File: config.mk
export PLATFORM = ihp-sg13g2
export DESIGN_NAME = pipe_hazard_ctrl
export DESIGN_NICKNAME = d
export VERILOG_FILES = /design/src/rtl/pipe_ctrl_pkg.sv /design/src/rtl/load_use_cmp.sv /design/src/rtl/pipe_hazard_ctrl.sv
export SDC_FILE = /design/constraint.sdc
export NUM_CORES = 1
export LEC_CHECK = 0
export BUFFER_PORTS_ARGS = -buffer_cell sg13g2_buf_4
export CORE_UTILIZATION = 50
export CTS_CLUSTER_SIZE = 5
export DETAILED_ROUTE_END_ITERATION = 8
export GPL_ROUTABILITY_DRIVEN = 0
export PLACE_DENSITY = 0.82
export SYNTH_ARGS = -nofsm -noshare
export SYNTH_HDL_FRONTEND = slang
export SYNTH_SLANG_ARGS = --single-unit
File: constraint.sdc
create_clock -name clk -period 1.3 [get_ports clk]
set_clock_uncertainty 0.2 [all_clocks]
set_input_delay 0 -clock clk [delete_from_list [all_inputs] [get_ports clk]]
set_output_delay 0 -clock clk [all_outputs]
set_load 0.01 [all_outputs]
File: src/rtl/pipe_ctrl_pkg.sv
// Shared types and constants for the pipeline stall/flush controller.
package pipe_ctrl_pkg;

    localparam int unsigned REG_W = 5;
    localparam logic [REG_W-1:0] REG_ZERO = REG_W'(0);

    typedef enum logic [1:0] {
        ST_RUN,
        ST_LDSTALL,
        ST_MEMWAIT
    } hz_state_e;

endpackage

File: src/rtl/load_use_cmp.sv
// Detects a load in EX whose destination feeds a live source operand of the ID instruction.
module load_use_cmp
    import pipe_ctrl_pkg::*;
(
    input  logic [REG_W-1:0] id_rs1,
    input  logic [REG_W-1:0] id_rs2,
    input  logic             id_use_rs1,
    input  logic             id_use_rs2,
    input  logic [REG_W-1:0] ex_rd,
    input  logic             ex_mem_read,
    output logic             hit
);

    logic rs1_match;
    logic rs2_match;

    assign rs1_match = id_use_rs1 && (id_rs1 == ex_rd);
    assign rs2_match = id_use_rs2 && (id_rs2 == ex_rd);
    assign hit       = ex_mem_read && (ex_rd != REG_ZERO) && (rs1_match || rs2_match);

endmodule

File: src/rtl/pipe_hazard_ctrl.sv
// Stall/flush controller: drives pipeline-bank enables and bubbles, tracks memory
// waits and keeps saturating stall and branch-flush statistics.
module pipe_hazard_ctrl
    import pipe_ctrl_pkg::*;
#(
    parameter int unsigned CNT_W = 32,
    parameter int unsigned FL_W  = 16
) (
    input  logic             clk,
    input  logic             rst,
    input  logic [4:0]       id_rs1,
    input  logic [4:0]       id_rs2,
    input  logic             id_use_rs1,
    input  logic             id_use_rs2,
    input  logic             ex_mem_read,
    input  logic [4:0]       ex_rd,
    input  logic             ex_branch_taken,
    input  logic             dmem_busy,
    input  logic             imem_busy,
    output logic             pc_en,
    output logic             ifid_en,
    output logic             idex_en,
    output logic             exmem_en,
    output logic             memwb_en,
    output logic             ifid_flush,
    output logic             idex_flush,
    output logic [CNT_W-1:0] stall_cnt,
    output logic [FL_W-1:0]  flush_cnt
);

    hz_state_e state;
    hz_state_e state_nx;
    logic      lu_hit;
    logic      branch_go;

    load_use_cmp u_load_use_cmp (
        .id_rs1      (id_rs1),
        .id_rs2      (id_rs2),
        .id_use_rs1  (id_use_rs1),
        .id_use_rs2  (id_use_rs2),
        .ex_rd       (ex_rd),
        .ex_mem_read (ex_mem_read),
        .hit         (lu_hit)
    );

    always_ff @(posedge clk) begin
        if (!rst) begin
            state <= ST_RUN;
        end else begin
            state <= state_nx;
        end
    end

    // Priority: memory freeze, taken branch, load-use bubble, fetch wait, run.
    always_comb begin
        state_nx   = ST_RUN;
        pc_en      = 1'b0;
        ifid_en    = 1'b0;
        idex_en    = 1'b0;
        exmem_en   = 1'b0;
        memwb_en   = 1'b0;
        ifid_flush = 1'b0;
        idex_flush = 1'b0;
        branch_go  = 1'b0;
        if (!rst) begin
            state_nx = ST_RUN;
        end else if (dmem_busy) begin
            state_nx = ST_MEMWAIT;
        end else if (ex_branch_taken) begin
            pc_en      = 1'b1;
            ifid_en    = 1'b1;
            idex_en    = 1'b1;
            exmem_en   = 1'b1;
            memwb_en   = 1'b1;
            ifid_flush = 1'b1;
            idex_flush = 1'b1;
            branch_go  = 1'b1;
        end else if (lu_hit && (state != ST_LDSTALL)) begin
            // EX holds the bubble next cycle, so the same hit is masked there.
            state_nx   = ST_LDSTALL;
            idex_en    = 1'b1;
            exmem_en   = 1'b1;
            memwb_en   = 1'b1;
            idex_flush = 1'b1;
        end else if (imem_busy) begin
            ifid_en    = 1'b1;
            idex_en    = 1'b1;
            exmem_en   = 1'b1;
            memwb_en   = 1'b1;
            ifid_flush = 1'b1;
        end else begin
            pc_en    = 1'b1;
            ifid_en  = 1'b1;
            idex_en  = 1'b1;
            exmem_en = 1'b1;
            memwb_en = 1'b1;
        end
    end

    // Saturating statistics; reset cycles are never counted.
    always_ff @(posedge clk) begin
        if (!rst) begin
            stall_cnt <= '0;
            flush_cnt <= '0;
        end else begin
            if (!pc_en && (stall_cnt != '1)) begin
                stall_cnt <= stall_cnt + CNT_W'(1);
            end
            if (branch_go && (flush_cnt != '1)) begin
                flush_cnt <= flush_cnt + FL_W'(1);
            end
        end
    end

endmodule

==> run summary, run 1 <==
Prior to clock tree synthesis, the placed netlist has a worst setup slack of -0.209 ns. The measured slew at the worst slew-check pin is 0.259 ns. The worst hold slack across all endpoints is -0.0150 ns.

The run gives 10600 sq um as the area inside the core boundary. The number of clock buffers added by TritonCTS is 9. In this run the worst setup path begins at stall_cnt[12]. The routed wire length on Metal3 was 4940 um; the via-per-instance ratio was 5.45. Sequential cells were found to cover 45.3% of the synthesized design area. The internal reg-to-reg setup slack came out at -0.26 ns. The run gives 194 nW as the leakage power total.

Once detailed placement completed, the half-perimeter wirelength came to 10000 um. The max-slew violation count came out at 0. The signal on the critical path passes through and4_1 > nand4_1 > buf_1 > nor4_2 > buf_2 > buf_8 > nor3_2 > a21o_1 > a21oi_2.

The ratio of cells with drive above 1 in the final layout is 34.4%, and the sum of routed wire segments on Metal2 is 8210 um. Via count of the first global-routing pass: 3231. Summed over all failing endpoints, the final setup total negative slack is -8.83 ns.

The H-tree generated during clock tree synthesis spans 3 levels. The dominant synthesized flop cell is sg13g2_dfrbpq_1. TritonCTS built the clock tree.

Final net count: 632. In this run the tool buffered the top-level ports with 77 buffer cells. The root buffer cell chosen for the clock tree is sg13g2_buf_4. The final reports fail on negative hold slack, negative setup slack.

In this run, the clock network consumes 20.7% of the power. The run gives 353 as the cell count after synthesis. The biggest area consumer among synthesized cells is sg13g2_dfrbpq_1.

The kind of start point of the critical path was a flip-flop. After synthesis, the cell types taking the most area are sg13g2_dfrbpq_1, sg13g2_nand3_1, sg13g2_a21o_1. In this run the deepest clock path goes through 2 buffers. Counting the fill cells in the layout gives 372. The flow ran to the end, but the final reports show violations. The worst setup path is captured at a flip-flop. Setup repair after global routing could not meet its margin everywhere.

The run gives 718 um as the amount of wire on Metal4 after detailed routing. The internal portion of total power is 0.00250 W. For this design, the sink count on the clock tree is 50. The area of the mapped netlist is 5410 sq um, and the remaining design rule violation count is 0. Power spread over the standard cell area amounts to 338 nW/um^2.

Averaged over all synthesized cells, the footprint is 15.3 sq um. Synthesis-to-finish area growth: 62.2%. Net switching is 15.9% of the power.

Net switching power: 0.000472 W. The run gives 9 as the pin count of the biggest net entering global routing. Tap insertion was completed with 0 tapcells. The pre-antenna-repair detailed-routing pass consisted of 4 iterations. Synthesis inferred 50 register bits. VDD sags by at most 4.60 mV. The count of vias placed by the detailed router is 3342. After synthesis, the most frequently instantiated cells are sg13g2_dfrbpq_1, sg13g2_nand3_1, sg13g2_a21oi_1, sg13g2_inv_1, sg13g2_nor2_1. The initial antenna violation count was 0; the global-route total usage across every layer was 9.35%. The routed wire length is 13900 um, and the area share of the largest cell type after synthesis is 45.3%. Number of failing hold endpoints at the final stage: 1.

The floorplan step set the die height to 139 um. The later pin in the worst-skew pair is clocked with a latency of 0.23 ns. Yosys instantiated no cell more often than sg13g2_dfrbpq_1. For this run, the share of the core covered by cells in the final layout is 82.9%. The run gives 0.640 GHz as the fmax.

Registers take 2490 sq um. The shortest clock period the worst path allows after layout was 1.56 ns. The die covers 19300 sq um.

The initial utilization of the core area, before any placement, comes to 51.1%. Once detail routing completed, the nets flagged for antenna violations numbered 0. At the worst endpoint, the arrival time is 1.47 ns. The number of warning messages in the yosys log is 1, and the violation count after the first detailed-routing iteration is 271. 78 I/O pins were placed. For the number of endpoints failing setup at the final stage, the log shows 46. The setup path with the least slack is of type flip-flop to flip-flop. For the worst flop-to-flop path, the logic depth is 9. Global routing finished with a remaining overflow of 0. The kind of cell with the highest combined delay along the critical path is simple AND/OR/NAND/NOR gates. The final worst setup slack was -0.262 ns.

In this run the core area contains 27 standard-cell rows. Registers are responsible for 70.4% of the overall power. The first global-routing pass estimated 20900 um of wire. The number of inserted diodes came out at 0.

The multi-input combinational cells in the finished layout cover a total of 2900 sq um. The largest driver fanout on the critical path works out to 8. The post-detailed-route wirelength per cell was 22.6 um; the die extent in x was 139 um. The class of the most critical hold timing path is primary input to flip-flop. The endpoint identified for the worst register-to-register timing path is stall_cnt[17].

Among all stages on the critical path, the largest delay is contributed by sg13g2_and4_1. The depth of the critical timing path with buffers and inverters included is 9, and the worst stage delay on the critical path is 0.20 ns. In the finished design, the share of the clock period the worst path needs comes to 120%. The critical path contains buffers and inverters numbering 3 combined. Combinational cells account for 8.9% of the total power. The clock slew at the register clock pins of the worst setup and hold paths is 0.05 ns. The tools report the distinct cell type count of the synthesized netlist as 31. For the max-fanout violation count, the log shows 0. The most critical setup path has its endpoint at stall_cnt[17]. Max-cap violations in this run came to 0.

The worst pin sits at a relative slew slack of 89.7%. The worst register-to-register path begins at stall_cnt[12]. The run gives 1.21 ns as the required time at the worst-slack endpoint.
flip-flops by register name (all words and copies together), names as in the netlist:
register and cells:
stall_cnt 32, flush_cnt 16, state 2
power by group through the flow:
stage          Clock, W  Sequential [W]  Combinational (W)
2_1_floorplan         0         0.00212          0.0000910
3_3_place_gp          0         0.00212           0.000201
3_5_place_dp          0         0.00212           0.000207
4_1_cts        0.000640         0.00209           0.000237
5_1_grt        0.000701         0.00209           0.000286
6_report       0.000616         0.00209           0.000263
worst min-delay path: cells and delay by family:
kind,cells,cell delay (ns)
AOI/OAI and AO/OA,1,0.08
buffers and inverters,2,0.18
and+or+nand+nor,2,0.12
how the worst min path moves through the flow:
stage                                from         end  slack [ns]  cells past startpoint
final                          id_use_rs1    state[0]       -0.02                      5
after floorplan           ex_branch_taken  ifid_flush       -0.12                      2
after detailed placement        dmem_busy    state[1]       -0.02                      2
after global placement          dmem_busy    state[1]       -0.04                      2
after CTS                     ex_mem_read    state[0]       -0.07                      7
after global routing          ex_mem_read    state[0]       -0.01                      7
through the flow:
step                      cells  total power (W)  instance area [sq um]
after floorplan             402          0.00222                   5950
after global placement      575          0.00232                   7820
after detailed placement    575          0.00233                   7820
after CTS                   605          0.00297                   8480
after global routing        613          0.00307                   8770
final                       613          0.00297                   8770
cells in the final DEF (no fill, tap or decap), types with 3 or more instances in the layout:
cell and n:
sg13g2_mux2_1 3, sg13g2_nor4_2 11, sg13g2_nand4_1 9, sg13g2_a21oi_2 19
sg13g2_nor2_1 17, sg13g2_nor3_2 13, sg13g2_xor2_1 16, sg13g2_buf_2 11
sg13g2_xnor2_1 4, sg13g2_buf_1 94, sg13g2_o21ai_1 5, sg13g2_nand3_1 43
sg13g2_nand2_2 4, sg13g2_dfrbpq_1 29, sg13g2_nor3_1 6, sg13g2_and3_1 5
sg13g2_nor4_1 3, sg13g2_a21oi_1 17, sg13g2_a21o_1 26, sg13g2_nor2_2 10
sg13g2_and2_1 8, sg13g2_nand2b_2 3, sg13g2_tiehi 50, sg13g2_buf_4 90
sg13g2_inv_1 41, sg13g2_dfrbpq_2 21, sg13g2_dlygate4sd3_1 5, sg13g2_buf_8 22
sg13g2_nand2_1 8, sg13g2_and4_1 7
cell type report:
class | count | share of cell area (%)
clock buffer | 9 | 1.49
tie | 50 | 4.14
multi-input combinational | 246 | 33.1
sequential | 50 | 28.4
clock inverter | 6 | 0.372
timing repair buffer | 215 | 30.2
inverter | 37 | 2.38
per-layer routing:
metal	part of all wire, %	GRT usage [%]	vias to the layer above
Metal5	0	0	-
Metal1	-	-	1739
Metal4	5.2	0.0965	0
Metal3	36	11.6	127
Metal2	59	27.7	1476
repair_timing:
item,in CTS,in global routing
endpoints found under the hold margin,5,4
resized for setup,44,39
hold buffers,4,3
endpoints found under the setup margin,43,52
setup buffers,11,9
pin swaps,37,39
cell families after synthesis:
kind of cell    Yosys count  synth area share (%)
compound gates           69                  13.5
xor+xnor                 20                  5.37
buf+inv                  56                  7.55
flops                    50                  45.3
mux                       3                  1.01
other cells               1                 0.134
simple gates            154                  27.2
(Power assumes the default switching activity.)
==> inputs of run 2 (changes only) <==
Settings changed: CORE_UTILIZATION 50 to 49, PLACE_DENSITY 0.82 to 0.81, SYNTH_HIERARCHICAL set to 1.
==> run summary, run 2 <==
The area of the mapped netlist came out at 5290 sq um. End point of the most critical hold path: state[0]. The worst register-to-register path has a setup slack of -0.25 ns. The logs give 604 for the final net count and 4 for the hold-fix buffer count after cts. The overall die height works out to 139 um. Of the cells placed in the final design, the portion with a size suffix greater than 1 is 30.5%. The floorplan step defined a die boundary enclosing 19300 sq um.

CTS built an H-tree with a depth of 3. For the worst-skew pair, the clock arrives at the later sink with an insertion delay of 0.23 ns. In this run the power density over the cells is 354 nW/um^2.

At the worst endpoint, the required time is 1.21 ns. For the finished layout, the period the worst path requires is 1.64 ns. Kind of start point of the critical path: a primary input. The count of vias placed by the detailed router was 3267; the remaining antenna violation count was 0. The portion of synthesized area spent on multiplexers is 3.43%. The synthesized-area fraction occupied by and/or/nand/nor cells came out at 30.1%. The highest layer used for signal routing was Metal5. The max-slew violation count was 0; the area share of the largest cell type after synthesis was 46.3%. In this run, CTS created clock tree buffers numbering 9. The tools report the critical register-to-register path endpoint as stall_cnt[30]. The register with the most flip-flops in the layout has 32 of them. The top cell types in the final layout, fill and taps aside, are sg13g2_buf_1, sg13g2_buf_4, sg13g2_tiehi, sg13g2_nand3_1, sg13g2_dfrbpq_2. The design draws 0.00298 W. Biggest area consumer among synthesized cells: sg13g2_dfrbpq_1. In this run the critical register-to-register path is launched from state[1]. The number of failing hold endpoints at the final stage was 1. The class of the most critical hold timing path was primary input to flip-flop.

By area the synthesized netlist is led by sg13g2_dfrbpq_1, sg13g2_nand3_1, sg13g2_a21oi_1. The checks that failed: negative hold slack, negative setup slack. Most common cell in the netlist: sg13g2_dfrbpq_1.

The clock slew at the register clock pins of the worst setup and hold paths came out at 0.05 ns. The setup slack at placement was -0.479 ns; the remaining design rule violation count was 0. The run gives -0.337 ns as the final worst setup slack.

78 I/O pins were placed. The largest registers in the layout are stall_cnt (32), flush_cnt (16), state (2). The initial antenna violation count was 0; the cell row count was 27.

The cell count after synthesis came out at 325. The kind of end point of the critical path is a flip-flop. Synthesis-to-finish area growth: 59.0%.

After routing, the total negative slack on setup checks comes to -10.13 ns. During synthesis, Yosys emitted a total of 4 warnings. The tools report the total instance count after detailed placement as 535. The leakage power total is 207 nW. The tool flagged a number of max-cap violations equal to 0. After synthesis, the largest family of logic cells by area is simple AND/OR/NAND/NOR gates. Wires add up to 14000 um. The run gives 304 as the violation count after the first detailed-routing iteration.

Synthesis inferred 50 register bits. The peak supply drop is 4.99 mV. The logs give 48 for the number of endpoints failing setup at the final stage and 20700 um for the wire length of the first global-routing pass.

The design received a total of 0 well taps at floorplan. The tools report the effective utilization at floorplan as 50.2%. The tree is rooted in a sg13g2_buf_4. The first detailed-routing pass ran for 4 iterations. The worst max-slew margin expressed relative to the limit came out at 87.2%. The instance count along the most critical hold path is 6. Using the TritonRoute via totals, the vias-per-cell ratio works out to 5.58. For the worst hold slack across all endpoints, the log shows -0.0404 ns. The floorplan step defined a core boundary enclosing 10500 sq um. After detailed routing, the average wire length per cell comes to 23.9 um. Setup repair after global routing could not meet its margin everywhere. TritonCTS built the clock tree.

Entering global routing, the biggest net connects 9 pins. The detailed router put a total of 8020 um of wire on Metal2. The most frequent standard cell in the layout excluding fill and tap cells is sg13g2_buf_1. The tools report the via count of the first global-routing pass as 3142. By startpoint and endpoint, the worst setup path is classified as primary input to flip-flop. Static timing analysis puts the maximum clock frequency at 0.611 GHz.

After layout, the worst path uses 126% of the clock period. The run finished, with violations left. The die is 139 um wide.

The wire-length estimate of the detail-placed layout is 9670 um. The logs give 2 for the maximum buffer depth of the clock tree and 30 for the distinct cell type count of the synthesized netlist. The synthesized netlist devotes 9.60% of its cell area to compound gates. Counting flops per register, the top entry is stall_cnt.

The average instance area after synthesis works out to 16.3 sq um. The routed wire length on Metal3 is 5240 um. Across every metal layer, demand over resource in global routing totals 9.29%.

The count of cells in the finished layout, fillers not included, comes to 586. In the synthesized netlist, the cells that appear most often are sg13g2_dfrbpq_1, sg13g2_nand3_1, sg13g2_nor2_1. The repair_antennas step left the layout with diodes totalling 0.

The max-fanout violation count is 0, and the depth of the worst register-to-register path is 8. After detailed routing, the Metal4 layer carries 697 um of wire. Summing the sequential cell areas from Yosys gives 46.3% of the chip area. The number of sinks on the clock net was 50; the largest driver fanout on the critical path was 3.

The xor/xnor share of the synthesized area was 5.21%; the arrival time at the worst endpoint was 1.55 ns. Buffers placed on the I/O ports in this run total 77. The measured slew at the worst slew-check pin was 0.320 ns; the total grt overflow was 0. In this run the most critical hold path is launched from ex_branch_taken. Among all flip-flop cells after synthesis, the most frequent one is sg13g2_dfrbpq_1.
## run 2: report_power, final
group	switching (W)	internal, W	total (W)
logic	0.000114	0.000130	0.000245
clock network	0.000363	0.000278	0.000642
registers	0.00000347	0.00209	0.00209
total	0.000481	0.00250	0.00298
## run 2: how the worst max path moves through the flow
| stage | endpoint | cells past startpoint | from | slack (ns) |
|---|---|---|---|---|
| after floorplan | stall_cnt[27] | 12 | id_rs2[3] | -0.30 |
| after global placement | stall_cnt[18] | 11 | ex_rd[2] | -0.40 |
| after detailed placement | stall_cnt[1] | 12 | ex_rd[4] | -0.48 |
| after CTS | stall_cnt[20] | 8 | stall_cnt[20] | -0.22 |
| after global routing | stall_cnt[30] | 12 | ex_rd[3] | -0.40 |
| final | stall_cnt[25] | 12 | ex_rd[3] | -0.34 |
## run 2: worst max-delay path, cell delays in order
cell and delay, ns:
sg13g2_buf_16 0.06, sg13g2_xor2_1 0.11, sg13g2_nor4_2 0.15, sg13g2_nand3_1 0.14, sg13g2_a21oi_2 0.12, sg13g2_nor2b_2 0.15
sg13g2_a221oi_1 0.16, sg13g2_buf_2 0.13, sg13g2_buf_1 0.07, sg13g2_or2_2 0.14, sg13g2_nor4_2 0.12, sg13g2_mux2_1 0.21
## run 2: through the flow
step	cell area, sq um	utilization, %
5_1_grt	8410	79.9
3_5_place_dp	7420	70.5
6_report	8410	79.9
3_3_place_gp	7420	70.5
4_1_cts	8190	77.8
2_1_floorplan	5740	-
## run 2: timing repair
action                     4_1_cts  5_1_grt
pin swaps                       29       25
gates resized for setup         42       24
setup endpoints to repair       48       51
hold endpoints to repair         6        1
gates cloned                     0        0
setup buffers                   29       12
## run 2: final cells by class
type / count / area [sq um]
Timing Repair Buffer: 215 / 2540
Sequential cell: 50 / 2500
Clock inverter: 6 / 32.7
Clock buffer: 10 / 138
Inverter: 15 / 81.6
Fill cell: 403 / 2120
Multi-Input combinational cell: 240 / 2750
Tie cell: 50 / 363
## run 2: kinds of logic (layout without fill, tap and decap cells)
group                  after synthesis  count (layout)
buffers and inverters               34             246
XOR/XNOR                            19              19
AND/OR/NAND/NOR                    158             158
other                                1              50
AO/OA/AOI/OAI                       53              53
flip-flops                          50              50
multiplexers                        10              10
## run 2: metal layers
| metal | track usage (%) | vias up |
|---|---|---|
| Metal3 | 12.2 | 131 |
| Metal4 | 0 | 2 |
| Metal1 | - | 1658 |
| Metal2 | 26.8 | 1476 |
| Metal5 | 0 | - |
==> inputs of run 3 (changes only) <==
Settings changed: TNS_END_PERCENT set to 30.
Clock period 1.3 ns to 1.44 ns, I/O delays scaled along.
==> run summary, run 3 (same netlist as run 2, synthesis figures left out) <==
The run finished, with violations left. The checks that failed: negative setup slack. The final setup TNS came out at -1.46 ns. Setup repair after global routing could not meet its margin everywhere. The well-tap cell count is 0. The post-layout instance area is 8010 sq um, and the number of failing hold endpoints at the final stage is 0.

Power density over the cells: 330 nW/um^2. After detailed routing, the number of vias per cell comes to 5.44. The die is 139 um wide. Placed wire-length estimate: 9140 um. Timing would allow up to 0.649 GHz.

Pin placement for this block handled 78 I/O pins. Global routing used 8.39% of the available tracks. At the worst endpoint, the required time is 1.34 ns. In the final layout, the share of cells above drive strength 1 is 24.8%.

The count of cells in the finished layout, fillers not included, comes to 556. From synthesis to final layout, the design area changed by 51.4%. The most numerous cell type found on the critical path is sg13g2_buf_1.

The effective utilization at floorplan is 50.2%. The tools report the critical register-to-register path startpoint as stall_cnt[3]. The logs give 0 for the remaining antenna violation count and 513 for the total instance count after detailed placement.

The first global-routing pass estimated 18800 um of wire. End point of the most critical hold path: ifid_flush. The max-slew violation count came out at 0. For the initial antenna violation count, the log shows 0. After floorplanning, the core was divided into 27 placement rows.

The core occupancy in the finished layout was 76.1%; the violation count after the first detailed-routing iteration was 202. Clock tree synthesis found a total of 50 sinks. The tools report the kind of start point of the critical path as a primary input.

The tightest min-delay check is of the primary input to primary output type. The total grt overflow was 0; the number of inserted diodes was 0. Headroom to the max-slew limit came out at 88.1%.

After detailed routing, the average wire length per cell comes to 21.9 um. The tools report the internal reg-to-reg setup slack as -0.06 ns. The detailed router put a total of 6990 um of wire on Metal2. The clock tree root driver cell is sg13g2_buf_4. The die covers 19300 sq um. In this run the static leakage power is 220 nW.

The layer flagged by global routing as most heavily used is Metal2. STA classifies the critical path endpoint as a flip-flop. The critical register-to-register path endpoint was stall_cnt[30]. The slowest cell on the critical path was sg13g2_nor4_2.

In this run the worst path has a maximum fanout of 6. For this run, global-route usage on Metal3 was measured as 11.6%. The tools report the remaining design rule violation count as 0. The amount of wire on Metal4 after detailed routing is 370 um, and the clock insertion delay at the later pin of the skew report is 0.23 ns. For the worst setup path, the data arrival time is 1.44 ns. Total buffers and inverters traversed by the critical path: 4. The tools report the area inside the core boundary as 10500 sq um. Counting instances, the worst hold path has a depth of 4. Across all layers, the routed design uses 3025 vias.

In this run the most critical hold path is launched from ex_branch_taken. The peak supply drop is 3.50 mV. The run gives 9 as the pin count of the biggest net entering global routing. The most frequent standard cell in the layout excluding fill and tap cells was sg13g2_buf_4. After layout, the worst path uses 107% of the clock period. The routed wire length on Metal3 is 4830 um. Critical path class: primary input to flip-flop. In the final layout, the registers with the most flip-flops are stall_cnt (32), flush_cnt (16), state (2). Final net count: 575. Wires add up to 12200 um.

In this run the tool buffered the top-level ports with 77 buffer cells. More flip-flops sit in one register than any other, and that register is stall_cnt. Max-cap violations in this run came to 0. The run gives -0.101 ns as the final worst setup slack. Traced cell by cell, the critical path runs through buf_16 > xor2_1 > nor4_2 > nand3_1 > a21oi_2 > nor2b_2 > a221oi_1 > buf_1 > buf_8 > buf_1 > nor3_2 > a21oi_1 > nor3_1.

The first detailed-routing pass ran for 4 iterations. The via count of the first global-routing pass is 2973. The maximum buffer depth of the clock tree was 2. Measured along the y axis, the die boundary spans 139 um. The run gives 0 as the max-fanout violation count. The register with the most flip-flops in the layout has 32 of them. Leaving out fill and tap cells, the most frequent cells in the layout are sg13g2_buf_4, sg13g2_buf_1, sg13g2_tiehi, sg13g2_dfrbpq_1, sg13g2_nand3_1. The tools report the global routing usage on Metal4 as 0%.

In this run, CTS created clock tree buffers numbering 9. Routing usage on Metal2: 23.5%. Setup violations remaining at the end of the flow were counted as 29. The shortest clock period the worst path allows after layout was 1.54 ns. The kind of cell with the highest combined delay along the critical path is simple AND/OR/NAND/NOR gates.

For the pin with the worst max-slew slack, the measured transition is 0.299 ns. The worst register-to-register path has a depth of 8. After clock tree synthesis, the clock-pin slew on the worst setup and hold paths is 0.05 ns. The logs give 449 for the total of fill cells in the finished design and 3 for the maximum level of the CTS H-tree.

Hold timing on the final database bottoms out at a slack of 0.0447 ns. Once placement finished, the instance area stood at 7200 sq um. TritonCTS built the clock tree. The largest single stage delay on the critical path is 0.16 ns.
run 3: changes by cell type in the layout (fill, tap and decap cells not counted), sizes merged:
cell	before	now
buf	221	188
dlygate4sd3	4	7
run 3: timing repair:
item	in CTS	in global routing
pin swaps	18	26
endpoints found under the setup margin	37	48
hold buffers	7	0
setup buffers	9	12
gates resized for setup	21	30
endpoints found under the hold margin	15	0
run 3: layout make-up:
class	instances	area [sq um]	share of cell area, %
Clock inverter	6	32.7	0.408
Clock buffer	9	131	1.63
Inverter	15	81.6	1.02
Tie cell	50	363	4.53
Sequential cell	50	2460	30.7
Timing Repair Buffer	186	2250	28.1
Multi-Input combinational cell	240	2690	33.6
run 3: worst max path at each step:
| stage | start | end | depth (start not counted) |
|---|---|---|---|
| detailed placement | ex_rd[3] | stall_cnt[1] | 12 |
| floorplan | id_rs2[3] | stall_cnt[27] | 12 |
| CTS | id_rs2[2] | stall_cnt[20] | 12 |
| finish | id_rs2[2] | stall_cnt[13] | 13 |
| global placement | ex_rd[3] | stall_cnt[30] | 12 |
| global route | id_rs2[2] | stall_cnt[20] | 12 |
run 3: worst register-to-register path, stage by stage, from the launching register on:
cell and delay, ns:
sg13g2_dfrbpq_2 0.20, sg13g2_and4_1 0.17, sg13g2_nand3_1 0.11, sg13g2_buf_4 0.11
sg13g2_buf_1 0.07, sg13g2_nor4_2 0.12, sg13g2_buf_2 0.14, sg13g2_nand3_1 0.09
sg13g2_a221oi_1 0.14
run 3: where the power goes:
group / total (W) / switching (W) / internal [W]
sequential: 0.00188 / 0.00000298 / 0.00188
combinational: 0.000204 / 0.0000962 / 0.000108
clock: 0.000558 / 0.000315 / 0.000243
total: 0.00265 / 0.000414 / 0.00223
run 3: metrics by stage:
stage,setup slack (ns),power (W)
after global placement,-0.261,0.00207
final,-0.101,0.00265
after global routing,-0.182,0.00272
after floorplan,-0.158,0.00199
after detailed placement,-0.365,0.00207
after CTS,-0.0692,0.00264
run 3: metal layers:
metal / share of wire (%) / up-vias
Metal1: - / 1606
Metal2: 57 / 1355
Metal3: 40 / 64
Metal4: 3.0 / 0
Metal5: 0 / -
